===== config.mk =====
export PLATFORM = ihp-sg13g2
export DESIGN_NAME = branch_resolve_unit
export DESIGN_NICKNAME = d
export VERILOG_FILES = /design/src/rtl/branch_resolve_unit.sv
export SDC_FILE = /design/constraint.sdc
export NUM_CORES = 1
export LEC_CHECK = 0
export BUFFER_PORTS_ARGS = -buffer_cell sg13g2_buf_4
export CORE_MARGIN = 25
export CORE_UTILIZATION = 40
export DETAILED_ROUTE_END_ITERATION = 8
export PLACE_DENSITY = 0.62
export SYNTH_ARGS = -nofsm -noshare
export SYNTH_HDL_FRONTEND = slang
export SYNTH_SLANG_ARGS = --single-unit

===== constraint.sdc =====
create_clock -name CLK -period 3.72 [get_ports CLK]
set_input_delay 0.558 -clock CLK [delete_from_list [all_inputs] [get_ports CLK]]
set_output_delay 0.558 -clock CLK [all_outputs]
set_load 0.005 [all_outputs]

===== src/rtl/branch_resolve_unit.sv =====
// branch_resolve_unit: in-order prediction FIFO, mispredict detection, predictor update and flush (stats via BRU_STATS_EN)
module branch_resolve_unit #(
   parameter int DEPTH = 4
) (
   input  logic        CLK,
   input  logic        nRST,
   input  logic        if_push,
   input  logic [31:0] if_PC,
   input  logic        if_taken,
   input  logic [31:0] if_target,
   output logic        fifo_full,
   input  logic        ex_valid,
   input  logic        ex_is_branch,
   input  logic        ex_taken,
   input  logic [31:0] ex_target,
   output logic        br,
   output logic        br_result,
   output logic [31:0] brPC,
   output logic [31:0] braddr,
   output logic        flush,
   output logic [31:0] redirect_PC,
   output logic        err_underflow,
   output logic [31:0] stat_branches,
   output logic [31:0] stat_mispred
);
   localparam int AW = $clog2(DEPTH);
   localparam logic [AW:0] PTR_ONE = 1;
   logic [31:0] pc_q [DEPTH];
   logic [31:0] tg_q [DEPTH];
   logic [DEPTH-1:0] tk_q;
   logic [AW:0] wr_q, wr_d, rd_q, rd_d;
   logic empty, push, pop, e_tk, mis;
   logic [31:0] e_pc, e_tg;
   logic br_q, res_q, flush_q, err_q;
   logic [31:0] brpc_q, braddr_q, redir_q;
   assign empty     = wr_q == rd_q;
   assign fifo_full = (wr_q[AW] != rd_q[AW]) && (wr_q[AW-1:0] == rd_q[AW-1:0]);
   assign push      = if_push && !fifo_full && !flush_q;
   assign pop       = ex_valid && !flush_q;
   // popped entry (zero prediction on underflow), mispredict and next pointers; a flush empties the FIFO
   always_comb begin
      e_tk = empty ? 1'b0 : tk_q[rd_q[AW-1:0]];
      e_pc = empty ? 32'd0 : pc_q[rd_q[AW-1:0]];
      e_tg = empty ? 32'd0 : tg_q[rd_q[AW-1:0]];
      mis  = ex_is_branch ? (e_tk != ex_taken) || (e_tk && ex_taken && e_tg != ex_target) : e_tk;
      wr_d = flush_q ? '0 : push ? wr_q + PTR_ONE : wr_q;
      rd_d = flush_q ? '0 : (pop && !empty) ? rd_q + PTR_ONE : rd_q;
   end
   // prediction storage; contents are only read while the FIFO is non-empty
   always_ff @(posedge CLK) begin
      if (push) begin
         pc_q[wr_q[AW-1:0]] <= if_PC;
         tg_q[wr_q[AW-1:0]] <= if_target;
         tk_q[wr_q[AW-1:0]] <= if_taken;
      end
   end
   // pointers and registered resolve outputs; br/flush pulse, data outputs hold
   always_ff @(posedge CLK or negedge nRST) begin
      if (!nRST) begin
         wr_q     <= '0;
         rd_q     <= '0;
         br_q     <= 1'b0;
         res_q    <= 1'b0;
         flush_q  <= 1'b0;
         err_q    <= 1'b0;
         brpc_q   <= '0;
         braddr_q <= '0;
         redir_q  <= '0;
      end else begin
         wr_q    <= wr_d;
         rd_q    <= rd_d;
         br_q    <= pop && ex_is_branch;
         flush_q <= pop && mis;
         err_q   <= err_q || (pop && empty);
         if (pop) begin
            res_q    <= ex_taken;
            brpc_q   <= e_pc;
            braddr_q <= ex_target;
            redir_q  <= (ex_is_branch && ex_taken) ? ex_target : e_pc + 32'd4;
         end
      end
   end
   assign br            = br_q;
   assign br_result     = res_q;
   assign brPC          = brpc_q;
   assign braddr        = braddr_q;
   assign flush         = flush_q;
   assign redirect_PC   = redir_q;
   assign err_underflow = err_q;
`ifdef BRU_STATS_EN
   logic [31:0] nbr_q, nmis_q;
   // resolved-branch and mispredict counters, updated alongside the registered outputs
   always_ff @(posedge CLK or negedge nRST) begin
      if (!nRST) begin
         nbr_q  <= '0;
         nmis_q <= '0;
      end else begin
         if (pop && ex_is_branch) nbr_q <= nbr_q + 32'd1;
         if (pop && mis) nmis_q <= nmis_q + 32'd1;
      end
   end
   assign stat_branches = nbr_q;
   assign stat_mispred  = nmis_q;
`else
   assign stat_branches = 32'd0;
   assign stat_mispred  = 32'd0;
`endif
endmodule


Word-level counts from Yosys, hierarchy flattened
Memories as Yosys holds them, arrays and structs flattened.
Cells that the tools add are included.
Widths: inputs -> output; s select.
{"block": "classes", "n_addsub": 3, "order_cmp": 3, "eq_ne": 5, "n_mux": 16, "n_reduce_logical": 19}
{"op": "$mux 32", "count": 3}
{"op": "$add 32x3->32 const B", "count": 1}
{"op": "$ne 32x32->1", "count": 1}
{"op": "$logic_and 1x1->1", "count": 12}
{"op": "$mux 3", "count": 4}
{"op": "$add 3x1->3 const B", "count": 2}
{"op": "$lt 2x3->1 const B", "count": 2}
{"op": "$mux 1", "count": 6}
{"op": "$bwmux 4", "count": 1}
{"op": "$reduce_bool 2->1", "count": 2}
{"op": "$eq 3x3->1", "count": 1}
{"op": "$logic_not 1->1", "count": 3}
{"op": "$bmux 1 s2", "count": 1}
{"op": "$demux 1 s2", "count": 1}
{"op": "$eq 2x2->1", "count": 1}
{"op": "$ge 2x1->1 const B", "count": 1}
{"op": "$logic_or 1x1->1", "count": 2}
{"op": "$ne 1x1->1", "count": 2}
{"block": "word_totals", "register_bits": 110, "ramBits": 256, "inputBits": 103, "output_inout_bits": 165, "elab_cells": 58, "memories": 2}
{"memory": "pc_q", "words": 4, "word_bits": 32, "rd": 1, "rd_ports_with_merged_regs": 0, "wr": 1, "line_no": "28", "source": "logic [31:0] pc_q [DEPTH];"}
{"memory": "tg_q", "words": 4, "word_bits": 32, "rd": 1, "rd_ports_with_merged_regs": 0, "wr": 1, "line_no": "29", "source": "logic [31:0] tg_q [DEPTH];"}

Logic depth before layout (Yosys ltp)
Gate-level depths: netlist (run 1).
{"block": "depth", "depth_word": 8, "depth_mapped": 12, "mapped_depth_nobuf": 7}

Least setup slack after synthesis (run 1)
OpenSTA, ideal clock, no wires.
{"block": "synth_path", "path_kind": "reg2reg", "startpoint": "register rd_q[0]", "endpoint": "register flush_q, in the netlist flush", "setup_ns": 0.136, "arrival_time_ns": 1.674, "t_required_ns": 3.584, "slack_ns": 1.910, "path_stages_with_launch": 12, "path_buffers": 5, "synth_period_minus_slack_ns": 1.810, "path_cell_list": "dfrbpq_1 > buf_16 > buf_8 > buf_8 > buf_8 > buf_2 > mux4_1 > xor2_1 > nor4_1 > nand4_1 > nor4_1 > a221oi_1"}
{"block": "synth_between", "elab_chain_cells": 8, "word_cells_on_any_way": 13, "cone_classes": "3 x eq/ne; 5 x mux; 4 x reduce/logical; 1 x memory"}
{"item": "from (decl)", "line_no": "31", "source": "logic [AW:0] wr_q, wr_d, rd_q, rd_d;"}
{"item": "from (signal assigned)", "line_no": "71", "source": "rd_q <= rd_d;"}
{"item": "branches (longest 6 deep; another with $mem_v2 4x32)"}
{"item": "$mux 1 *", "line_no": "45", "source": "mis = ex_is_branch ? (e_tk != ex_taken) || (e_tk && ex_taken && e_tg != ex_target) : e_tk;"}
{"item": "$logic_and 1x1->1 *", "line_no": "73", "source": "flush_q <= pop && mis;"}
{"item": "to (signal assigned)", "line_no": "73"}
{"item": "to (decl)", "line_no": "34", "source": "logic br_q, res_q, flush_q, err_q;"}
Every way passes the cells marked *. The select of a mux whose other input is x is not followed.
A chain may end at the register's enable or synchronous reset.

Worst setup path in the final report (run 1)
{"block": "layout_path", "startpoint": "register rd_q[0]", "endpoint": "register redir_q[27], in the netlist redirect_PC[27]"}
{"block": "layout_between", "elab_chain_cells": 4, "word_cells_on_any_way": 5, "cone_classes": "1 x add/sub; 1 x eq/ne; 2 x mux; 1 x memory"}
{"item": "$mem_v2 4x32 / $eq 3x3->1 (equally long branches)"}
{"item": "$mux 32 *", "line_no": "43", "source": "e_pc = empty ? 32'd0 : pc_q[rd_q[AW-1:0]];"}
{"item": "$add 32x3->32 *", "line_no": "79", "source": "redir_q <= (ex_is_branch && ex_taken) ? ex_target : e_pc + 32'd4;"}
{"item": "$mux 32 *", "line_no": "79"}
{"item": "to (signal assigned)", "line_no": "79"}
{"item": "to (decl)", "line_no": "35", "source": "logic [31:0] brpc_q, braddr_q, redir_q;"}
Mark *: on every way between the ends. The rest lies on a longest branch, timed or not.

==> results of run 1 <==
## layout make-up
cell class / count / area [um2] / area share
Clock inverter: 1 / 7.26 / 0.000188
Inverter: 29 / 158 / 0.00410
Sequential cell: 366 / 17900 / 0.466
Multi-Input combinational cell: 756 / 11700 / 0.303
Timing Repair Buffer: 324 / 3830 / 0.0994
Clock buffer: 57 / 2590 / 0.0671
Tie cell: 324 / 2350 / 0.0611
## logic make-up (layout without fill, tap and decap cells)
group / Yosys count / after routing / synth area share
compound gates: 151 / 151 / 0.0475
xor+xnor: 48 / 48 / 0.0224
mux: 350 / 350 / 0.246
other cells: 2 / 324 / 0.000467
flops: 366 / 366 / 0.577
buf+inv: 179 / 411 / 0.0473
simple gates: 207 / 207 / 0.0589
## synthesized netlist by cell type
library cell and count:
nor2_1 29, nand4_1 20, tielo 1, nand3_1 27, a221oi_1 1, nor4_1 6
mux4_1 65, and2_1 7, buf_8 6, nand2b_1 4, dfrbpq_1 366, xnor2_1 22
buf_16 1, buf_4 6, xor2_1 26, a22oi_1 32, inv_1 29, nor3_2 1
o21ai_1 84, a21oi_1 22, nand3b_1 3, tiehi 1, nor2b_1 6, or4_1 1
nand2_1 76, and3_1 2, or2_1 3, buf_1 114, nor3_1 13, mux2_1 285
and4_1 2, a21o_1 12, nor4_2 3, buf_2 23, or3_1 4
## metrics by stage
| step | instances | setup WS, ns |
|---|---|---|
| 6_report | 1857 | 1.02 |
| 2_1_floorplan | 1625 | 1.91 |
| 4_1_cts | 1857 | 0.997 |
| 3_3_place_gp | 1799 | 1.14 |
| 3_5_place_dp | 1799 | 1.03 |
| 5_1_grt | 1857 | 0.798 |
## state kept, by name (all words and copies together) (netlist names)
name and count:
br 1, rd_q 3, tg_q 128, redirect_PC 32, tk_q 4, braddr 32
pc_q 128, wr_q 3, br_result 1, brPC 32, err_underflow 1, flush 1
## power groups by stage
stage,clock network [mW],registers (mW),logic (mW)
after global routing,3.56,8.83,5.86
after CTS,3.42,8.69,5.42
after floorplan,0,8.40,3.76
after detailed placement,0,8.73,5.38
final,3.40,8.69,5.38
after global placement,0,8.71,5.32
## how the worst min path moves through the flow
| stage | to | start | cells after the start |
|---|---|---|---|
| floorplan | redirect_PC[8] | redirect_PC[8] | 2 |
| global placement | brPC[15] | brPC[15] | 2 |
| detailed placement | brPC[26] | brPC[26] | 2 |
| CTS | brPC[26] | brPC[26] | 2 |
| global route | brPC[21] | brPC[21] | 2 |
| finish | brPC[26] | brPC[26] | 2 |
## per-layer routing
metal   vias to the layer above  part of all wire  track usage
Metal5                        -           0.00017            0
Metal4                        2             0.026      0.00385
Metal1                     5777                 -            -
Metal2                     5318              0.51        0.202
Metal3                      177              0.46        0.142
## worst max-delay path, delay by kind of cell (launching register included)
| family | cells | cell delay (ns) |
|---|---|---|
| compound gates | 1 | 0.08 |
| xor+xnor | 1 | 0.10 |
| buf+inv | 3 | 0.83 |
| flops | 1 | 0.21 |
| mux | 1 | 0.33 |
| simple gates | 4 | 1.01 |
==> results.yml, run 1 <==
floorplan:
  fp.dieW_um: 329
  rows: 73
  ios: 268
  core_um2: 76700
  initial_core_util: 0.405
  nWellTaps: 0
  dieArea_um2: 108000
  die_h_um: 329
layout:
  layout_common_cells: "dfrbpq_1, mux2_1, tiehi, buf_4, buf_1"
  mostFrequentLayoutCell: "dfrbpq_1"
  n_antenna_cell: 0
  fin_area_um2: 38500
  n_fill_cell: 4131
  finish.utilization: 0.502
  fin_nets: 1959
  drive_above_1_share: 0.144
  area_growth_pct: 24.0
cts:
  path_clk_slew_ns: 0.03
  numCtsBuffers: 55
  clockBufferDepth: 3
  hold_buffers: 0
  cts.sinks: 366
  htreeDepth: 3
  cts_tree: "done"
  post-cts-setup-buffers: 0
  clock_latency_ns: 0.28
  clockRootBuffer: "buf_16"
  cts-resized-gates: 0
yosys:
  synthTopCellsByArea: "dfrbpq_1, mux2_1, mux4_1"
  yosysUniqueCellTypes: 35
  synthesis.area_um2: 31100
  yosys_warnings: 1
  synthDominantCellAreaShare: 0.577
  synthCells: 1303
  synth_area_per_cell_um2: 23.8
  synth_seq_cells: 366
  synth.yosys.seq_area_share: 0.577
  yosysTopAreaCell: "dfrbpq_1"
power_and_ir_drop:
  clock_power_share: 0.195
  power.internal_mw: 13.1
  p_seq_frac: 0.497
  combinationalPowerShare: 0.308
  ir_drop_mv: 5.85
  power_leakage_nw: 2680
  swShare: 0.251
  p_per_area_nw_per_um2: 454
  p_switching_mw: 4.39
  finalPower_mw: 17.5
sta:
  maxSlewHeadroom: 0.765
  fmax_ghz: 0.371
  drv_fanout: 0
  slew_viol_final: 0
  hold_ws_ns: 0.287
  fin_setup_tns_ns: 0
  rsz0062_at_grt: "no"
  finalHoldViolCount: 0
  finalSetupViolations: 0
  fin_skew_ns: 0.00659
  finalCritPeriodShare: 0.725
  layout_min_cycle_time_ns: 2.70
  worst_pin_slew_ns: 0.589
detailed_routing:
  drc_errors: 0
  first_pass_iters: 4
  antenna_left: 0
  drt-metal2-wl_mm: 36.7
  via_per_inst: 6.07
  routed_wl_mm: 72.0
  wl_metal4_mm: 1.84
  dr.first_iter.drc_count: 619
  wire_per_inst_um: 38.7
  routed-wl-metal3_mm: 33.4
  vias: 11300
critical_path:
  crit_path_end: "redirect_PC[27]"
  cp-startpoint: "rd_q[0]"
  crit_type: "register to register"
  crit_path_max_incr_delay_ns: 0.54
  cp-end-kind: "register"
  arrival_ns: 2.85
  worstPathRequired_ns: 3.87
  start_kind: "register"
  r2r_slack_ns: 1.02
  reg2reg_to: "redirect_PC[27]"
  reg2reg_depth: 10
  critPathMaxFanout: 8
  slowest_stage: "nand4_1"
  timing.rr.start: "rd_q[0]"
  critPathMostFrequentCell: "buf_1"
  cp_cell_sequence: "buf_1 > buf_1 > mux4_1 > nand2_1 > nor4_2 > nand4_1 > buf_1 > or3_1 > xnor2_1 > o21ai_1"
global_route:
  grt_remaining_overflow: 0
  grt_max_degree: 9
  antenna_found_initial: 0
  grt_pass1_vias: 12400
  grt_use_total: 0.0853
  grt_pass1_wl_mm: 103
placed_design:
  place_congestion: 0.572
  portBuffers: 203
  placed_cell_area_um2: 35900
  hpwl_mm: 58.1
run:
  drv_cap: 0
status:
  status: "complete, no violations"
worst_hold_path:
  hold_path_class: "register to register"
Power figures use the tool's default switching activity.
==> run 2, diff against run 1 <==
--- a/config.mk
+++ b/config.mk
@@ -9,7 +9,7 @@
 export CORE_MARGIN = 25
 export CORE_UTILIZATION = 40
 export DETAILED_ROUTE_END_ITERATION = 8
-export PLACE_DENSITY = 0.62
+export PLACE_DENSITY = 0.64
 export SYNTH_ARGS = -nofsm -noshare
 export SYNTH_HDL_FRONTEND = slang
 export SYNTH_SLANG_ARGS = --single-unit
==> constraint.sdc (replaced) <==
create_clock -name CLK -period 2.3 [get_ports CLK]
set_input_delay 0.345 -clock CLK [delete_from_list [all_inputs] [get_ports CLK]]
set_output_delay 0.345 -clock CLK [all_outputs]
set_load 0.005 [all_outputs]
==> results.yml, run 2 (synthesis results as in run 1) <==
sta:
  slew_viol_final: 0
  drv_fanout: 0
  fin_skew_ns: 0.00768
  layout_min_cycle_time_ns: 2.08
  worst_pin_slew_ns: 0.439
  finalHoldViolCount: 0
  maxSlewHeadroom: 0.825
  rsz0062_at_grt: "no"
  finalSetupViolations: 0
  fmax_ghz: 0.480
  fin_setup_tns_ns: 0
  hold_ws_ns: 0.221
  finalCritPeriodShare: 0.906
cts:
  path_clk_slew_ns: 0.03
  hold_buffers: 0
  clock_latency_ns: 0.28
  cts.sinks: 366
  htreeDepth: 3
  cts_tree: "done"
  clockRootBuffer: "buf_16"
  clockBufferDepth: 3
  numCtsBuffers: 55
critical_path:
  cp-end-kind: "register"
  reg2reg_depth: 10
  critPathMaxFanout: 8
  start_kind: "register"
  r2r_slack_ns: 0.22
  worstPathRequired_ns: 2.46
  arrival_ns: 2.24
  timing.rr.start: "rd_q[0]"
  reg2reg_to: "redirect_PC[31]"
  crit_type: "register to register"
detailed_routing:
  antenna_left: 0
  vias: 11400
  dr.first_iter.drc_count: 651
  wire_per_inst_um: 38.1
  via_per_inst: 6.04
  first_pass_iters: 4
  routed_wl_mm: 71.7
  drc_errors: 0
placed_design:
  portBuffers: 203
  dp_cells: 1825
  placed_cell_area_um2: 36200
  place_congestion: 0.570
  hpwl_mm: 58.2
global_route:
  grt_remaining_overflow: 0
  grt_pass1_vias: 12300
  grt_use_total: 0.0843
  grt_max_degree: 9
  grt_pass1_wl_mm: 101
  antenna_found_initial: 0
power_and_ir_drop:
  p_per_area_nw_per_um2: 731
  p_seq_frac: 0.494
  clock_power_share: 0.194
  power.internal_mw: 21.3
  swShare: 0.250
  power_leakage_nw: 2670
  ir_drop_mv: 26.0
  combinationalPowerShare: 0.311
  p_switching_mw: 7.08
floorplan:
  dieArea_um2: 108000
  core_um2: 76700
  nWellTaps: 0
  die_h_um: 329
  ios: 268
  fp.dieW_um: 329
  rows: 73
  initial_core_util: 0.405
layout:
  layout_common_cells: "dfrbpq_1, mux2_1, tiehi, buf_4, buf_1"
  final_cell_count_no_fill: 1884
  drive_above_1_share: 0.157
  mostFrequentLayoutCell: "dfrbpq_1"
  area_growth_pct: 24.9
  n_antenna_cell: 0
  fin_area_um2: 38800
  finish.utilization: 0.506
  fin_nets: 1986
run:
  drv_cap: 0
worst_hold_path:
  min_from: "ex_is_branch"
  min_to: "br"
  hold_depth: 2
  hold_path_class: "input pin to register"
status:
  status: "complete, no violations"
run 2: worst max-delay path, cell delays in order, from the launching register on:
cell and delay [ns]:
dfrbpq_2 0.27, buf_2 0.20, buf_1 0.22, buf_2 0.26, mux4_1 0.25, and2_1 0.12
nand4_1 0.12, or4_1 0.21, or3_1 0.13, a21oi_1 0.09, o21ai_1 0.08
run 2: cell type report:
| type | instances | area (um2) |
|---|---|---|
| fill | 4051 | 37900 |
| sequential | 366 | 17900 |
| multi-input combinational | 756 | 11700 |
| timing repair buffer | 351 | 4110 |
| clock buffer | 57 | 2590 |
| tie | 324 | 2350 |
| inverter | 29 | 158 |
| clock inverter | 1 | 7.26 |
run 2: routing by layer:
metal | vias to the layer above | part of all wire | wire [um] | GRT usage
Metal5 | - | 0 | 0 | 0
Metal4 | 0 | 0.018 | 1280 | 0.0000393
Metal3 | 182 | 0.47 | 34000 | 0.143
Metal2 | 5364 | 0.51 | 36500 | 0.199
Metal1 | 5837 | - | - | -
run 2: worst max path at each step:
| stage | slack [ns] | startpoint | cells past startpoint | end |
|---|---|---|---|---|
| floorplan | 0.49 | rd_q[0] | 11 | flush |
| global placement | 0.06 | rd_q[0] | 9 | redirect_PC[31] |
| detailed placement | -0.006 | rd_q[0] | 9 | redirect_PC[31] |
| CTS | 0.0005 | rd_q[0] | 9 | redirect_PC[31] |
| global route | 0.03 | rd_q[0] | 11 | redirect_PC[27] |
| finish | 0.22 | rd_q[0] | 10 | redirect_PC[31] |
run 2: repair_timing:
item                                    4_1_cts  5_1_grt
cloned                                        0        0
setup buffers                                 0        1
pin swaps                                     1        0
endpoints found under the setup margin        2       24
endpoints found under the hold margin         0        0
resized for setup                             0        5
run 2: power groups by stage:
stage | logic [mW] | registers (mW) | clock network [mW]
after floorplan | 6.08 | 13.6 | 0
after global placement | 8.69 | 14.0 | 0
after detailed placement | 8.80 | 14.1 | 0
after CTS | 8.86 | 14.0 | 5.53
after global routing | 9.56 | 14.2 | 5.75
final | 8.83 | 14.0 | 5.51
run 2: through the flow:
step | setup WS [ns] | power [mW]
floorplan | 0.490 | 19.7
global placement | 0.0611 | 22.7
detailed placement | -0.00648 | 22.9
global route | 0.0335 | 29.6
finish | 0.216 | 28.3
CTS | 0.000481 | 28.4
==> run 3, diff against run 2 <==
--- a/config.mk
+++ b/config.mk
@@ -10,6 +10,7 @@
 export CORE_UTILIZATION = 40
 export DETAILED_ROUTE_END_ITERATION = 8
 export PLACE_DENSITY = 0.64
+export RECOVER_POWER = 50
 export SYNTH_ARGS = -nofsm -noshare
 export SYNTH_HDL_FRONTEND = slang
 export SYNTH_SLANG_ARGS = --single-unit
==> results.yml, run 3 (synthesis results as in run 1) <==
critical_path:
  cp-end-kind: "register"
  critPathMaxFanout: 8
  arrival_ns: 2.23
  start_kind: "register"
  slowest_stage: "dfrbpq_2"
  crit_family: "buffers and inverters"
  worstPathRequired_ns: 2.45
  path_buf_inv: 4
  crit_path_max_incr_delay_ns: 0.27
  cp_cell_sequence: "buf_4 > buf_4 > mux4_1 > nand3_1 > nor4_2 > nand4_1 > buf_2 > buf_1 > nor4_2 > xor2_1 > o21ai_1"
  crit_type: "register to register"
cts:
  htreeDepth: 3
  numCtsBuffers: 55
  path_clk_slew_ns: 0.03
  clockBufferDepth: 3
  clockRootBuffer: "buf_16"
  hold_buffers: 0
  cts.sinks: 366
  cts_tree: "done"
  clock_latency_ns: 0.28
sta:
  finalHoldViolCount: 0
  hold_ws_ns: 0.222
  worst_pin_slew_ns: 0.440
  slew_viol_final: 0
  fin_skew_ns: 0.00783
  layout_min_cycle_time_ns: 2.08
  drv_fanout: 0
  finalCritPeriodShare: 0.906
  rsz0062_at_grt: "no"
  fin_ws_ns: 0.216
  finalSetupViolations: 0
  fmax_ghz: 0.480
  maxSlewHeadroom: 0.825
status:
  status: "complete, no violations"
floorplan:
  initial_core_util: 0.405
  core_um2: 76700
  rows: 73
  die_h_um: 329
  nWellTaps: 0
  ios: 268
  dieArea_um2: 108000
  fp.dieW_um: 329
detailed_routing:
  antenna_left: 0
  first_pass_iters: 5
  vias: 11400
  via_per_inst: 6.06
  routed_wl_mm: 71.9
  dr.first_iter.drc_count: 655
  wire_per_inst_um: 38.2
  drc_errors: 0
power_and_ir_drop:
  p_per_area_nw_per_um2: 728
  finalPower_mw: 28.1
  power_leakage_nw: 2660
  ir_drop_mv: 27.1
placed_design:
  dp_cells: 1825
  place_ws_ns: -0.00648
  portBuffers: 203
  hpwl_mm: 58.2
  place_congestion: 0.570
global_route:
  grt_use_total: 0.0843
  grt_max_degree: 9
  grt_remaining_overflow: 0
  antenna_found_initial: 0
  grt_pass1_wl_mm: 101
  grt_pass1_vias: 12300
worst_hold_path:
  hold_path_class: "input pin to register"
layout:
  n_antenna_cell: 0
  finish.utilization: 0.504
  mostFrequentLayoutCell: "dfrbpq_1"
  area_growth_pct: 24.6
  final_cell_count_no_fill: 1884
  drive_above_1_share: 0.0993
  layout_common_cells: "dfrbpq_1, mux2_1, tiehi, buf_1, buf_4"
  fin_nets: 1986
run:
  drv_cap: 0
## run 3: cell count changes in the layout (fill, tap and decap cells not counted)
| cell | delta |
|---|---|
| buf_2 | -5 |
| buf_4 | -104 |
| buf_1 | +18 |
| dlygate4sd2_1 | +91 |
## run 3: per-layer routing
| metal | wire [um] | vias to the layer above | track usage |
|---|---|---|---|
| Metal5 | 0 | - | 0 |
| Metal4 | 983 | 0 | 0.0000393 |
| Metal3 | 34100 | 152 | 0.143 |
| Metal2 | 36800 | 5427 | 0.199 |
| Metal1 | - | 5837 | - |
## run 3: layout make-up
class                           instances  area, um2
Tie cell                              324       2350
Fill cell                            4062      38000
Sequential cell                       366      17900
Timing Repair Buffer                  351       4000
Multi-Input combinational cell        756      11700
Clock buffer                           57       2590
Inverter                               29        158
Clock inverter                          1       7.26
## run 3: timing repair
item | in CTS | in global routing
setup buffers | 0 | 1
gates resized for setup | 0 | 5
pin swaps | 1 | 0
endpoints found under the setup margin | 2 | 24
## run 3: where the power goes
part | internal [mW] | switching [mW] | total (mW)
registers | 12.9 | 1.09 | 14.0
clock network | 3.60 | 1.89 | 5.50
logic | 4.64 | 4.06 | 8.70
## run 3: worst register-to-register path: stages (launching register included)
cell,delay (ns)
dfrbpq_2,0.27
buf_4,0.21
buf_4,0.18
mux4_1,0.19
nand3_1,0.11
nor4_2,0.16
nand4_1,0.14
buf_2,0.13
buf_1,0.16
nor4_2,0.20
xor2_1,0.14
o21ai_1,0.06
## run 3: final timing paths
kind	endpoint	cells after the start	start	slack [ns]
hold / removal	br	2	ex_is_branch	0.22
setup / recovery	redirect_PC[30]	11	rd_q[0]	0.22
max in group asynchronous	brPC[21]	4	nRST	0.99
setup reg to reg	redirect_PC[30]	11	rd_q[0]	0.22
hold reg to reg	brPC[23]	2	brPC[23]	0.28
min in group asynchronous	redirect_PC[16]	1	nRST	0.55
## run 3: through the flow
| stage | setup TNS (ns) | area [um2] |
|---|---|---|
| 4_1_cts | 0 | 38800 |
| 3_3_place_gp | 0 | 36200 |
| 3_5_place_dp | -0.0103 | 36200 |
| 2_1_floorplan | 0 | 33400 |
| 5_1_grt | 0 | 38700 |
| 6_report | 0 | 38700 |
